<file path="src/rtl/uart_pkg.sv">
// Shared UART definitions: frame bit levels, data width and receiver state encoding.
// The transmitter reuses the bit-level constants.
package uart_pkg;

  localparam int   DATA_BITS = 8;
  localparam logic START_BIT = 1'b0;
  localparam logic STOP_BIT  = 1'b1;

  typedef enum logic [2:0] {
    RX_IDLE      = 3'd0,
    RX_START     = 3'd1,
    RX_DATA      = 3'd2,
    RX_STOP      = 3'd3,
    RX_WAIT_HIGH = 3'd4
  } rx_state_t;

endpackage

</file>
<file path="src/rtl/uart_rx_if.sv">
// Serial input plus byte-buffer handshake of the UART receiver.
// master = receiver side, slave = line driver / byte consumer side.
interface uart_rx_if;
  import uart_pkg::*;

  logic                 i_rx;
  logic                 i_ready;
  logic [DATA_BITS-1:0] o_data;
  logic                 o_valid;
  logic                 o_frame_err;
  logic                 o_overrun;
  logic                 o_busy;

  modport master (
    input  i_rx, i_ready,
    output o_data, o_valid, o_frame_err, o_overrun, o_busy
  );

  modport slave (
    output i_rx, i_ready,
    input  o_data, o_valid, o_frame_err, o_overrun, o_busy
  );

endinterface

</file>
<file path="src/rtl/sync_2ff.sv">
// Two-flop synchroniser for asynchronous inputs; resets to RST_VAL so that
// idle-high lines do not fake an edge when reset is released.
module sync_2ff #(
  parameter int               WIDTH   = 1,
  parameter logic [WIDTH-1:0] RST_VAL = {WIDTH{1'b1}}
) (
  input  logic             clk,
  input  logic             reset_n,
  input  logic [WIDTH-1:0] d,
  output logic [WIDTH-1:0] q
);

  logic [WIDTH-1:0] meta_r;
  logic [WIDTH-1:0] sync_r;

  // Two-stage capture of the asynchronous input.
  always_ff @(posedge clk or negedge reset_n) begin
    if (!reset_n) begin
      meta_r <= RST_VAL;
      sync_r <= RST_VAL;
    end else begin
      meta_r <= d;
      sync_r <= meta_r;
    end
  end

  assign q = sync_r;

endmodule

</file>
<file path="src/rtl/uart_rx.sv">
// 8N1 UART receiver: mid-bit sampling, stop-bit check, one-entry valid/ready
// output buffer with framing-error and overrun pulses.
module uart_rx
  import uart_pkg::*;
#(
  parameter int CLOCK_FREQUENCY = 50000000,
  parameter int BAUD            = 115200
) (
  input  logic      clk,
  input  logic      reset_n,
  uart_rx_if.master bus
);

  localparam int CYCLES_PER_BIT = CLOCK_FREQUENCY / BAUD;
  localparam int HALF_BIT       = CYCLES_PER_BIT / 2;
  localparam int CW             = $clog2(CYCLES_PER_BIT);

  localparam logic [CW-1:0] BIT_END  = CW'(CYCLES_PER_BIT - 1);
  localparam logic [CW-1:0] HALF_END = CW'(HALF_BIT - 1);
  localparam logic [2:0]    LAST_IDX = 3'(DATA_BITS - 1);

  localparam logic [2:0] S_IDLE      = RX_IDLE;
  localparam logic [2:0] S_START     = RX_START;
  localparam logic [2:0] S_DATA      = RX_DATA;
  localparam logic [2:0] S_STOP      = RX_STOP;
  localparam logic [2:0] S_WAIT_HIGH = RX_WAIT_HIGH;

  logic [0:0]           rx_s;
  logic [2:0]           state_r, state_nxt_s;
  logic [CW-1:0]        clk_cnt_r, clk_cnt_nxt_s;
  logic [2:0]           bit_idx_r, bit_idx_nxt_s;
  logic [DATA_BITS-1:0] shreg_r, shreg_nxt_s;
  logic                 stop_smp_s;

  logic [DATA_BITS-1:0] data_r;
  logic                 valid_r;
  logic                 frame_err_r;
  logic                 overrun_r;
  logic                 busy_r;

  sync_2ff #(
    .WIDTH   (1),
    .RST_VAL (1'b1)
  ) u_sync (
    .clk     (clk),
    .reset_n (reset_n),
    .d       (bus.i_rx),
    .q       (rx_s)
  );

  // Next-state, counter and shift-register logic of the frame decoder.
  always_comb begin
    state_nxt_s   = state_r;
    clk_cnt_nxt_s = clk_cnt_r;
    bit_idx_nxt_s = bit_idx_r;
    shreg_nxt_s   = shreg_r;
    stop_smp_s    = 1'b0;
    case (state_r)
      S_IDLE: begin
        clk_cnt_nxt_s = '0;
        bit_idx_nxt_s = 3'd0;
        if (rx_s == START_BIT) begin
          state_nxt_s = S_START;
        end else begin
          state_nxt_s = S_IDLE;
        end
      end
      S_START: begin
        if (clk_cnt_r == HALF_END) begin
          clk_cnt_nxt_s = '0;
          if (rx_s == START_BIT) begin
            state_nxt_s = S_DATA;
          end else begin
            state_nxt_s = S_IDLE;
          end
        end else begin
          clk_cnt_nxt_s = clk_cnt_r + CW'(1);
        end
      end
      S_DATA: begin
        if (clk_cnt_r == BIT_END) begin
          clk_cnt_nxt_s          = '0;
          shreg_nxt_s[bit_idx_r] = rx_s;
          if (bit_idx_r == LAST_IDX) begin
            state_nxt_s = S_STOP;
          end else begin
            bit_idx_nxt_s = bit_idx_r + 3'd1;
          end
        end else begin
          clk_cnt_nxt_s = clk_cnt_r + CW'(1);
        end
      end
      S_STOP: begin
        if (clk_cnt_r == BIT_END) begin
          clk_cnt_nxt_s = '0;
          stop_smp_s    = 1'b1;
          // Leaving at mid-stop lets a following start edge be caught early.
          if (rx_s == STOP_BIT) begin
            state_nxt_s = S_IDLE;
          end else begin
            state_nxt_s = S_WAIT_HIGH;
          end
        end else begin
          clk_cnt_nxt_s = clk_cnt_r + CW'(1);
        end
      end
      S_WAIT_HIGH: begin
        clk_cnt_nxt_s = '0;
        if (rx_s == STOP_BIT) begin
          state_nxt_s = S_IDLE;
        end else begin
          state_nxt_s = S_WAIT_HIGH;
        end
      end
      default: begin
        state_nxt_s   = S_IDLE;
        clk_cnt_nxt_s = '0;
        bit_idx_nxt_s = 3'd0;
      end
    endcase
  end

  // Frame decoder state registers.
  always_ff @(posedge clk or negedge reset_n) begin
    if (!reset_n) begin
      state_r   <= S_IDLE;
      clk_cnt_r <= '0;
      bit_idx_r <= 3'd0;
      shreg_r   <= '0;
      busy_r    <= 1'b0;
    end else begin
      state_r   <= state_nxt_s;
      clk_cnt_r <= clk_cnt_nxt_s;
      bit_idx_r <= bit_idx_nxt_s;
      shreg_r   <= shreg_nxt_s;
      busy_r    <= (state_nxt_s != S_IDLE);
    end
  end

  // One-entry output buffer with error pulses.
  always_ff @(posedge clk or negedge reset_n) begin
    if (!reset_n) begin
      data_r      <= '0;
      valid_r     <= 1'b0;
      frame_err_r <= 1'b0;
      overrun_r   <= 1'b0;
    end else if (stop_smp_s && (rx_s == STOP_BIT)) begin
      frame_err_r <= 1'b0;
      if (!valid_r || bus.i_ready) begin
        data_r    <= shreg_r;
        valid_r   <= 1'b1;
        overrun_r <= 1'b0;
      end else begin
        overrun_r <= 1'b1;
      end
    end else if (stop_smp_s) begin
      frame_err_r <= 1'b1;
      overrun_r   <= 1'b0;
      valid_r     <= valid_r && !bus.i_ready;
    end else begin
      frame_err_r <= 1'b0;
      overrun_r   <= 1'b0;
      valid_r     <= valid_r && !bus.i_ready;
    end
  end

  assign bus.o_data      = data_r;
  assign bus.o_valid     = valid_r;
  assign bus.o_frame_err = frame_err_r;
  assign bus.o_overrun   = overrun_r;
  assign bus.o_busy      = busy_r;

endmodule

</file>
<file path="src/flat_wrapper.sv">
// flat-port wrapper written by rule: the top's interface ports become plain ports
module uart_rx_flat import uart_pkg::*;
#(
  parameter int CLOCK_FREQUENCY = 50000000,
  parameter int BAUD            = 115200
)
  (clk, reset_n, bus_i_rx, bus_i_ready, bus_o_data, bus_o_valid, bus_o_frame_err, bus_o_overrun, bus_o_busy);
  uart_rx_if bus_i ();
  input  logic clk;
  input  logic reset_n;
  input wire logic [$bits(bus_i.i_rx)-1:0] bus_i_rx;
  input wire logic [$bits(bus_i.i_ready)-1:0] bus_i_ready;
  output wire logic [$bits(bus_i.o_data)-1:0] bus_o_data;
  output wire logic [$bits(bus_i.o_valid)-1:0] bus_o_valid;
  output wire logic [$bits(bus_i.o_frame_err)-1:0] bus_o_frame_err;
  output wire logic [$bits(bus_i.o_overrun)-1:0] bus_o_overrun;
  output wire logic [$bits(bus_i.o_busy)-1:0] bus_o_busy;
  assign bus_i.i_rx = bus_i_rx;
  assign bus_i.i_ready = bus_i_ready;
  assign bus_o_data = bus_i.o_data;
  assign bus_o_valid = bus_i.o_valid;
  assign bus_o_frame_err = bus_i.o_frame_err;
  assign bus_o_overrun = bus_i.o_overrun;
  assign bus_o_busy = bus_i.o_busy;
  uart_rx #(.CLOCK_FREQUENCY(CLOCK_FREQUENCY), .BAUD(BAUD)) u_core (.clk(clk), .reset_n(reset_n), .bus(bus_i));
endmodule
</file>
<file path="config.mk">
export PLATFORM = asap7
export DESIGN_NAME = uart_rx_flat
export DESIGN_NICKNAME = d
export VERILOG_FILES = /design/src/rtl/uart_pkg.sv /design/src/rtl/uart_rx_if.sv /design/src/rtl/sync_2ff.sv /design/src/rtl/uart_rx.sv /design/src/flat_wrapper.sv
export SDC_FILE = /design/constraint.sdc
export NUM_CORES = 1
export LEC_CHECK = 0
export ABC_AREA = 1
export BUFFER_PORTS_ARGS = -buffer_cell BUFx2_ASAP7_75t_R
export CORE_AREA = 1 1 9.1 9.3
export CORNER = TC
export DETAILED_ROUTE_END_ITERATION = 8
export DIE_AREA = 0 0 10.1 10.3
export GPL_TIMING_DRIVEN = 1
export PLACE_DENSITY = 0.72
export RECOVER_POWER = 100
export SYNTH_ARGS = -nofsm -noshare
export SYNTH_HDL_FRONTEND = slang
export SYNTH_SLANG_ARGS = --single-unit
</file>
<file path="constraint.sdc">
# times in ps, capacitances in fF
create_clock -name clk -period 400 [get_ports clk]
set_clock_uncertainty 20 [all_clocks]
set_input_delay 120 -clock clk [delete_from_list [all_inputs] [get_ports clk]]
set_output_delay 120 -clock clk [all_outputs]
set_load 1 [all_outputs]
</file>
==> summary.txt, run 1 <==
status: completed
Leakage: 27.0 nW
critical path, cell by cell: INVx6, NOR2x1, NAND3x2, NOR2x2, NAND3x1, OAI21x1, NAND2x1
reg2reg setup slack: 53 ps
#FFs+latches synth: 37
gp weighted congestion: 0.580
Slowest-stage cell, CP: DFFASRHQNx1
Final Max Slew Viols: 0
CP endpoint: u_core.bus.o_data[6]
GR Overflow Total: 0
postcts setup bufs: 0
Post-Place Cells: 343
Max-cap violations: 0
crit-path max FO: 16
CP required: 415 ps
worst slew pin tran: 166 ps
chip width: 10.1 um
fillers: 355
Final Cell Area: 37.8 sq um
top cell type's share of synthesized area: 0.417
Seq/Total Area, Yosys: 0.417
library cells used by synthesis: 29
Cell Area, Placed: 37.3 sq um
Reg clk slew, reported paths: 36 ps
grt M2 use: 0.139
DRT iter0 DRCs: 42
yosys warns: 1
hold_buf cts: 0
endpoints failing hold: 0
CP Class: reg2reg
Largest stage delay, worst path: 98 ps
Starting Density: 0.516
busiest grt layer: M2
Avg Inst Size Synth: 0.142 sq um
setup TNS: 0 ps
hold crit path type: reg2reg
fin nets: 294
Crit Reg-Reg Startpoint: u_core.clk_cnt_r[2]
commonest cells after routing, fill and taps aside: 44 x INVx1, 37 x DFFASRHQNx1, 37 x TIEHIx1
Max transition margin: 0.482
Clock Latency Late Sink: 53 ps
Setup violations, final: 0
grt M3 use: 0.105
n_diodes: 0
CP Launch Point: u_core.clk_cnt_r[2]
Hold Slack: 25.1 ps
global-route wire length before repair: 774 um
post-CTS sizing: 0
Area Growth Syn to Fin: 12.6%
CTS root buffer: BUFx2
ranking of synthesized cells by area: DFFASRHQNx1 42%, NAND3x1 8.1%, NOR2x1 7.3%
post-route setup slack: 52.9 ps
Detailed Routing Iterations Pass 1: 2
post-synth design cell area: 33.6 sq um
most common cell after layout, fill and taps aside: INVx1
die area: 104 sq um
Cell Pwr Density: 3520 nW/um^2
clk sinks: 37
clock buffer depth: 2
r2r endpoint: u_core.bus.o_data[6]
HPWL after DPL: 357 um
TritonCTS buffer count: 5
achievable clock frequency: 2.88 GHz
port bufs: 15
min Tclk post-route: 347 ps
M4 usage: 0.0163
H-tree lvl count: 2
largest net degree at the start of global routing: 38
TritonCTS clock tree: done
period utilization: 0.868
CP arrival: 362 ps
worst r2r path cells: 7
Total GRT Usage: 0.0570
CP startpoint kind: flip-flop
unrepaired setup endpoints after global routing: false
layout cell share with drive strength beyond 1: 0.196
vias in the first global route: 1771
peak supply drop: 993 uV
post-route ant nets: 0
post-DR vias/cell: 5.58
routed len/inst: 1.30 um
dpl ws: 82.8 ps
largest area contributor in the netlist: DFFASRHQNx1
# rows: 30
DRC violations left: 0
final non-filler cell total: 351
via count: 1959
element type at the critical path end: flip-flop
Routed WL: 457 um
I/O Pins: 16
synthesized instance count: 237
Core Region: 65.2 sq um
Die Height: 10.3 um
metrics by stage:
step           power (mW)   util
3_5_place_dp       0.0726  0.573
2_1_floorplan      0.0699      -
4_1_cts             0.135  0.584
3_3_place_gp       0.0725  0.573
6_report            0.133  0.581
5_1_grt             0.138  0.581
how the worst min path moves through the flow:
stage               slack [ps]  cells past startpoint            startpoint         endpoint
global placement            27                      1  u_core.u_sync.meta_r  u_core.u_sync.q
floorplan                   27                      1  u_core.u_sync.meta_r  u_core.u_sync.q
detailed placement          28                      1  u_core.u_sync.meta_r  u_core.u_sync.q
CTS                         25                      1  u_core.u_sync.meta_r  u_core.u_sync.q
global route                27                      1  u_core.u_sync.meta_r  u_core.u_sync.q
finish                      25                      1  u_core.u_sync.meta_r  u_core.u_sync.q
layer usage:
layer,routed length (um),share of wire,up-vias
M1,-,-,799
M2,196,0.43,1096
M3,221,0.48,55
M4,28,0.061,9
M5,10,0.022,0
M6,0,0,0
M7,0,0,-
final cells by class:
type,count,area [sq um],area share
multi-input cells,144,16.2,0.429
flip-flops and latches,37,14.0,0.371
inverters,49,2.32,0.0612
well taps,60,1.75,0.0462
tie cells,37,1.62,0.0428
repair buffers,16,1.18,0.0312
clock buffers,6,0.569,0.0150
clock inverters,2,0.146,0.00385
worst max-delay path: cells and delay by family, from the launching register on:
kind / cells / cell delay, ps
AO/OA/AOI/OAI: 1 / 23
buffers and inverters: 1 / 18
flip-flops: 1 / 98
AND/OR/NAND/NOR: 5 / 165
Yosys cell counts (all sizes together):
master and number:
INV 49, DFFASRHQN 37, NOR2 34, NAND2 29, NAND3 19, OAI21 15, AND3 10, NOR3 7
AND4 6, BUF 6, AND2 5, OA21 5, AOI21 4, OR3 4, XOR2 3, AO21 2
TIEHI 1, XNOR2 1
power by group:
part | switching, mW | total [mW] | internal [mW] | leakage (nW)
Combinational | 0.00529 | 0.00584 | 0.000531 | 20.7
Sequential | 0.000490 | 0.0642 | 0.0637 | 5.54
Clock | 0.0379 | 0.0632 | 0.0253 | 0.801
Total | 0.0437 | 0.133 | 0.0895 | 27.0
kinds of logic (layout without fill, tap and decap cells):
group,Yosys count,after routing,synth area share
AOI/OAI and AO/OA,26,26,0.0863
xor gates and xnor gates,4,4,0.0191
buffers and inverters,55,73,0.0924
DFF,37,37,0.417
other,1,37,0.00130
and+or+nand+nor,114,114,0.384
registers in the layout, indices dropped and copies added (netlist names):
signal,count
u_core.bit_idx_r,3
u_core.bus.o_busy,1
u_core.bus.o_data,8
u_core.bus.o_frame_err,1
u_core.bus.o_overrun,1
u_core.bus.o_valid,1
u_core.clk_cnt_r,9
u_core.shreg_r,8
u_core.state_r,3
u_core.u_sync.meta_r,1
u_core.u_sync.q,1
Note: power is estimated with default switching activity, not from simulation.
==> run 2: changes to the inputs <==
--- a/config.mk
+++ b/config.mk
@@ -5,12 +5,12 @@
 export SDC_FILE = /design/constraint.sdc
 export NUM_CORES = 1
 export LEC_CHECK = 0
-export ABC_AREA = 1
+export ABC_AREA = 0
 export BUFFER_PORTS_ARGS = -buffer_cell BUFx2_ASAP7_75t_R
-export CORE_AREA = 1 1 9.1 9.3
+export CORE_AREA = 1 1 8.4 8.6
 export CORNER = TC
 export DETAILED_ROUTE_END_ITERATION = 8
-export DIE_AREA = 0 0 10.1 10.3
+export DIE_AREA = 0 0 9.4 9.6
 export GPL_TIMING_DRIVEN = 1
 export PLACE_DENSITY = 0.72
 export RECOVER_POWER = 100
==> summary.txt, run 2 <==
achievable clock frequency: 3.09 GHz (was 2.88 GHz)
count leader, synth: DFFASRHQNx1 (was INVx1)
die area: 90.2 sq um (was 104 sq um)
#FFs+latches synth: 37 (unchanged)
Detailed Routing Iterations Pass 1: 4 (was 2)
critical path, cell by cell: INVx1, OR3x1, OR5x1, AND2x2, AOI21x1 (was INVx6, NOR2x1, NAND3x2, NOR2x2, NAND3x1, OAI21x1, NAND2x1)
clk sinks: 37 (unchanged)
min Tclk post-route: 323 ps (was 347 ps)
H-tree lvl count: 2 (unchanged)
Seq/Total Area, Yosys: 0.504 (was 0.417)
worst hold stages: 1 (unchanged)
GR Overflow Total: 0 (unchanged)
Final Max Slew Viols: 0 (unchanged)
layout cell share with drive strength beyond 1: 0.232 (was 0.196)
fin nets: 249 (was 294)
Max transition margin: 0.478 (was 0.482)
routed len/inst: 1.49 um (was 1.30 um)
post-route ant nets: 0 (unchanged)
status: completed (unchanged)
vias in the first global route: 1709 (was 1771)
library cells used by synthesis: 27 (was 29)
CP arrival: 336 ps (was 362 ps)
Avg Inst Size Synth: 0.143 sq um (was 0.142 sq um)
Final Cell Area: 32.3 sq um (was 37.8 sq um)
fillers: 303 (was 355)
hold crit path type: reg2reg (unchanged)
via count: 1805 (was 1959)
r2r endpoint: u_core.bus.o_data[3] (was u_core.bus.o_data[6])
chip width: 9.40 um (was 10.1 um)
largest net degree at the start of global routing: 38 (unchanged)
largest area contributor in the netlist: DFFASRHQNx1 (unchanged)
Cell Area, Placed: 31.5 sq um (was 37.3 sq um)
Async SR Flop Fraction: 1.00 (unchanged)
Routed WL: 448 um (was 457 um)
period utilization: 0.808 (was 0.868)
Crit Reg-Reg Startpoint: u_core.state_r[2] (was u_core.clk_cnt_r[2])
Cell Pwr Density: 4610 nW/um^2 (was 3520 nW/um^2)
CP endpoint: u_core.bus.o_data[3] (was u_core.bus.o_data[6])
worst r2r path cells: 5 (was 7)
post-DR vias/cell: 6.02 (was 5.58)
Leakage: 24.6 nW (was 27.0 nW)
CP Launch Point: u_core.state_r[2] (was u_core.clk_cnt_r[2])
Core Region: 53.5 sq um (was 65.2 sq um)
TritonCTS buffer count: 5 (unchanged)
commonest cells after routing, fill and taps aside: 37 x DFFASRHQNx1, 37 x TIEHIx1, 30 x INVx1 (was 44 x INVx1, 37 x DFFASRHQNx1, 37 x TIEHIx1)
n_diodes: 0 (unchanged)
ranking of synthesized cells by area: DFFASRHQNx1 50%, AND2x2 5.7%, AND3x1 4.7% (was DFFASRHQNx1 42%, NAND3x1 8.1%, NOR2x1 7.3%)
max FFs per register: 9 (unchanged)
global-route wire length before repair: 762 um (was 774 um)
crit-path max FO: 10 (was 16)
synthesized instance count: 194 (was 237)
Largest Register: u_core.clk_cnt_r (unchanged)
Total GRT Usage: 0.0665 (was 0.0570)
Starting Density: 0.520 (was 0.516)
Die Height: 9.60 um (was 10.3 um)
clock buffer depth: 2 (unchanged)
postcts setup bufs: 0 (unchanged)
TritonCTS clock tree: done (unchanged)
unrepaired setup endpoints after global routing: false (unchanged)
Largest stage delay, worst path: 89 ps (was 98 ps)
# rows: 27 (was 30)
element type at the critical path end: flip-flop (unchanged)
Clock Latency Late Sink: 52 ps (was 53 ps)
synth cell count leaders: 37 x DFFASRHQNx1, 30 x INVx1, 18 x AND2x2 (was 43 x INVx1, 37 x DFFASRHQNx1, 28 x NOR2x1)
Sequential Area: 14.0 sq um (unchanged)
worst slew pin tran: 167 ps (was 166 ps)
Reg clk slew, reported paths: 34 ps (was 36 ps)
reg2reg setup slack: 77 ps (was 53 ps)
post-synth design cell area: 27.8 sq um (was 33.6 sq um)
post-CTS sizing: 0 (unchanged)
setup TNS: 0 ps (unchanged)
hold_buf cts: 0 (unchanged)
endpoints failing hold: 0 (unchanged)
HPWL after DPL: 335 um (was 357 um)
Area Growth Syn to Fin: 16.2% (was 12.6%)
Slowest-stage cell, CP: DFFASRHQNx1 (unchanged)
CP Class: reg2reg (unchanged)
yosys warns: 1 (unchanged)
footprint of the multi-input gates: 11.7 sq um (was 16.2 sq um)
I/O Pins: 16 (unchanged)
DRC violations left: 0 (unchanged)
port bufs: 15 (unchanged)
DRT iter0 DRCs: 18 (was 42)
CP required: 413 ps (was 415 ps)
peak supply drop: 1200 uV (was 993 uV)
CP startpoint kind: flip-flop (unchanged)
Synth Flop Type: DFFASRHQNx1 (unchanged)
Setup violations, final: 0 (unchanged)
CTS root buffer: BUFx2 (unchanged)
top cell type's share of synthesized area: 0.504 (was 0.417)
gp weighted congestion: 0.501 (was 0.580)
Max-cap violations: 0 (unchanged)
[run 2: cell types whose count changed after synthesis, sizes merged, moves of 3 or more]
cell   before  now
AND5        0    4
OR4         0    8
NAND2      29   14
OR3         4   13
NOR2       34    4
NAND3      19    0
INV        49   31
AND3       10   15
NOR3        7    0
AND2        5   18
AND4        6    3
AO21        2    6
OAI21      15    5
AOI21       4    9
[run 2: cell families after synthesis]
group | synth area share
buffers and inverters | 0.0728
and+or+nand+nor | 0.273
AOI/OAI and AO/OA | 0.125
xor gates and xnor gates | 0.0230
DFF | 0.504
other | 0.00157
[run 2: worst min path at each step]
stage / startpoint / endpoint / slack (ps)
after global routing: u_core.u_sync.meta_r / u_core.u_sync.q / 29
after CTS: u_core.u_sync.meta_r / u_core.u_sync.q / 26
final: u_core.u_sync.meta_r / u_core.u_sync.q / 26
after detailed placement: u_core.u_sync.meta_r / u_core.u_sync.q / 28
after global placement: u_core.u_sync.meta_r / u_core.u_sync.q / 27
after floorplan: u_core.u_sync.meta_r / u_core.u_sync.q / 27
[run 2: cell type report]
class / count / area share
sequential: 37 / 0.434
multi-input combinational: 117 / 0.362
tie: 37 / 0.0500
tap: 54 / 0.0487
inverter: 31 / 0.0424
timing repair buffer: 16 / 0.0365
clock buffer: 8 / 0.0261
[run 2: power breakdown]
part	leakage [nW]	switching, mW	internal [mW]	total (mW)
Sequential	6.09	0.000141	0.0713	0.0714
Clock	1.02	0.0353	0.0360	0.0713
Combinational	17.5	0.00552	0.000821	0.00636
Total	24.6	0.0409	0.108	0.149
[run 2: metrics by stage]
stage	setup WS, ps	power (mW)	hold slack, ps	instances	utilization
finish	76.9	0.149	25.9	300	0.604
global route	64.0	0.153	28.8	300	0.604
CTS	78.3	0.150	26.2	300	0.604
detailed placement	55.9	0.0803	27.8	292	0.589
global placement	59.7	0.0803	27.0	292	0.589
floorplan	91.8	0.0775	26.6	230	-
[run 2: metal layers]
| metal | vias up | routed length, um | track usage |
|---|---|---|---|
| M5 | 0 | 12 | 0.0234 |
| M4 | 13 | 30 | 0.0224 |
| M3 | 62 | 245 | 0.145 |
| M2 | 1020 | 159 | 0.133 |
| M6 | 0 | 0 | 0 |
| M1 | 710 | - | - |
| M7 | - | 0 | 0 |
[run 2: critical path, delay by kind of cell, from the launching register on]
family                 cells  cell delay, ps
AND/OR/NAND/NOR            3             151
flip-flops                 1              89
buffers and inverters      1              28
AO/OA/AOI/OAI              1              12
==> run 3: changes to the inputs <==
--- a/config.mk
+++ b/config.mk
@@ -12,7 +12,7 @@
 export DETAILED_ROUTE_END_ITERATION = 8
 export DIE_AREA = 0 0 9.4 9.6
 export GPL_TIMING_DRIVEN = 1
-export PLACE_DENSITY = 0.72
+export PLACE_DENSITY = 0.75
 export RECOVER_POWER = 100
 export SYNTH_ARGS = -nofsm -noshare
 export SYNTH_HDL_FRONTEND = slang
==> constraint.sdc (replaced) <==
# times in ps, capacitances in fF
create_clock -name clk -period 290 [get_ports clk]
set_clock_uncertainty 20 [all_clocks]
set_input_delay 87 -clock clk [delete_from_list [all_inputs] [get_ports clk]]
set_output_delay 87 -clock clk [all_outputs]
set_load 1 [all_outputs]
==> summary.txt, run 3 (synthesized netlist as in run 2, its figures left out) <==
status: completed (unchanged)
top sig layer: M5 (unchanged)
Routed WL: 447 um (was 448 um)
setup TNS: 0 ps (unchanged)
CTS root buffer: BUFx2 (unchanged)
clk sinks: 37 (unchanged)
vias in the first global route: 1756 (was 1709)
crit-path max FO: 4 (was 10)
global-route wire length before repair: 770 um (was 762 um)
Largest Register: u_core.clk_cnt_r (unchanged)
Reg clk slew, reported paths: 33 ps (was 34 ps)
TritonCTS clock tree: done (unchanged)
chip width: 9.40 um (unchanged)
n_diodes: 0 (unchanged)
largest net degree at the start of global routing: 21 (was 38)
post-DR vias/cell: 5.95 (was 6.02)
post-route ant nets: 0 (unchanged)
wl on M2: 160 um (was 159 um)
CP arrival: 303 ps (was 336 ps)
Leakage: 30.5 nW (was 24.6 nW)
DRT iter0 DRCs: 37 (was 18)
Clock Latency Late Sink: 52 ps (about the same)
gp weighted congestion: 0.511 (was 0.501)
Total GRT Usage: 0.0664 (was 0.0665)
port bufs: 15 (unchanged)
GR Overflow Total: 0 (unchanged)
Power, Total: 186 uW (was 149 uW)
min Tclk post-route: 286 ps (was 323 ps)
H-tree lvl count: 2 (unchanged)
Final Max Slew Viols: 0 (unchanged)
Setup violations, final: 0 (unchanged)
clock buffer depth: 2 (unchanged)
dpl ws: -4.59 ps (was 55.9 ps)
Max transition margin: 0.721 (was 0.478)
routed len/inst: 1.37 um (was 1.49 um)
layout cell share with drive strength beyond 1: 0.319 (was 0.232)
WL M3: 244 um (was 245 um)
peak supply drop: 1550 uV (was 1200 uV)
DR WL M4: 32 um (was 30 um)
Starting Density: 0.520 (unchanged)
worst slew pin tran: 89.3 ps (was 167 ps)
Hold Slack: 9.33 ps (was 25.9 ps)
CP startpoint kind: flip-flop (unchanged)
I/O Pins: 16 (unchanged)
fillers: 299 (was 303)
Max-cap violations: 0 (unchanged)
period utilization: 0.988 (was 0.808)
DRC violations left: 0 (unchanged)
HPWL after DPL: 352 um (was 335 um)
Core Region: 53.5 sq um (unchanged)
TritonCTS buffer count: 5 (unchanged)
hold crit path type: in2reg (was reg2reg)
max FFs per register: 9 (unchanged)
hold_buf cts: 0 (unchanged)
endpoints failing hold: 0 (unchanged)
Cell Pwr Density: 5350 nW/um^2 (was 4610 nW/um^2)
Detailed Routing Iterations Pass 1: 2 (was 4)
commonest cells after routing, fill and taps aside: 37 x DFFASRHQNx1, 37 x TIEHIx1, 30 x INVx1 (unchanged)
post-route setup slack: 3.50 ps (was 76.9 ps)
CP Class: reg2reg (unchanged)
fin nets: 277 (was 249)
Die Height: 9.60 um (unchanged)
Area Growth Syn to Fin: 24.9% (was 16.2%)
achievable clock frequency: 3.49 GHz (was 3.09 GHz)
CP required: 307 ps (was 413 ps)
unrepaired setup endpoints after global routing: true (was false)
element type at the critical path end: flip-flop (unchanged)
via count: 1946 (was 1805)
# rows: 27 (unchanged)
die area: 90.2 sq um (unchanged)
[run 3: changes by cell type in the layout (fill, tap and decap cells not counted)]
cell | previous run | this run
BUFx8 | 0 | 1
BUFx6f | 0 | 3
BUFx2 | 21 | 22
BUFx10 | 2 | 0
OR4x2 | 0 | 2
OR4x1 | 8 | 6
AO21x2 | 0 | 1
AO21x1 | 6 | 5
BUFx3 | 1 | 25
[run 3: final cells by class]
type / count / area (sq um) / share of cell area
inverter: 31 / 1.37 / 0.0394
clock buffer: 7 / 0.612 / 0.0176
timing repair buffer: 44 / 3.79 / 0.109
tie: 37 / 1.62 / 0.0466
sequential: 37 / 14.0 / 0.404
multi-input combinational: 117 / 11.8 / 0.339
tap: 54 / 1.57 / 0.0453
[run 3: worst max-delay path, cell delays in order (launching register included)]
cell and delay, ps:
DFFASRHQNx1 74, BUFx3 28, OR4x1 36, OR3x1 34
OR2x2 30, XNOR2x2 30, AND2x2 19
[run 3: per-stage QoR]
step	util	instances	cell area, sq um
6_report	0.649	327	34.8
5_1_grt	0.649	327	34.8
4_1_cts	0.644	324	34.5
3_5_place_dp	0.631	316	33.8
3_3_place_gp	0.631	316	33.8
2_1_floorplan	-	230	29.4
[run 3: what timing repair did]
action,4_1_cts,5_1_grt
setup buffers,1,3
gates resized for setup,0,3
pin swaps,2,1
endpoints found under the setup margin,2,7
[run 3: path summary, 6_finish.rpt]
kind | cells after the start | startpoint | slack [ps] | end
max | 6 | u_core.clk_cnt_r[1] | 4 | u_core.clk_cnt_r[7]
min | 1 | bus_i_rx | 9 | u_core.u_sync.meta_r
max reg2reg | 6 | u_core.clk_cnt_r[1] | 4 | u_core.clk_cnt_r[7]
min reg2reg | 1 | u_core.u_sync.meta_r | 26 | u_core.u_sync.q
max in group asynchronous | 2 | reset_n | 137 | u_core.bus.o_data[4]
min in group asynchronous | 1 | reset_n | 17 | u_core.clk_cnt_r[8]
[run 3: power by group]
part	total [mW]	internal, mW	switching [mW]	leakage [nW]
registers	0.0986	0.0984	0.000198	6.09
logic	0.00936	0.00156	0.00778	23.8
clock network	0.0779	0.0325	0.0455	0.648
total	0.186	0.132	0.0534	30.5
[run 3: layer usage]
layer | track usage | vias up
M2 | 0.135 | 1088
M4 | 0.0228 | 11
M6 | 0 | 0
M3 | 0.144 | 82
M5 | 0.0214 | 0
M7 | 0 | -
M1 | - | 765
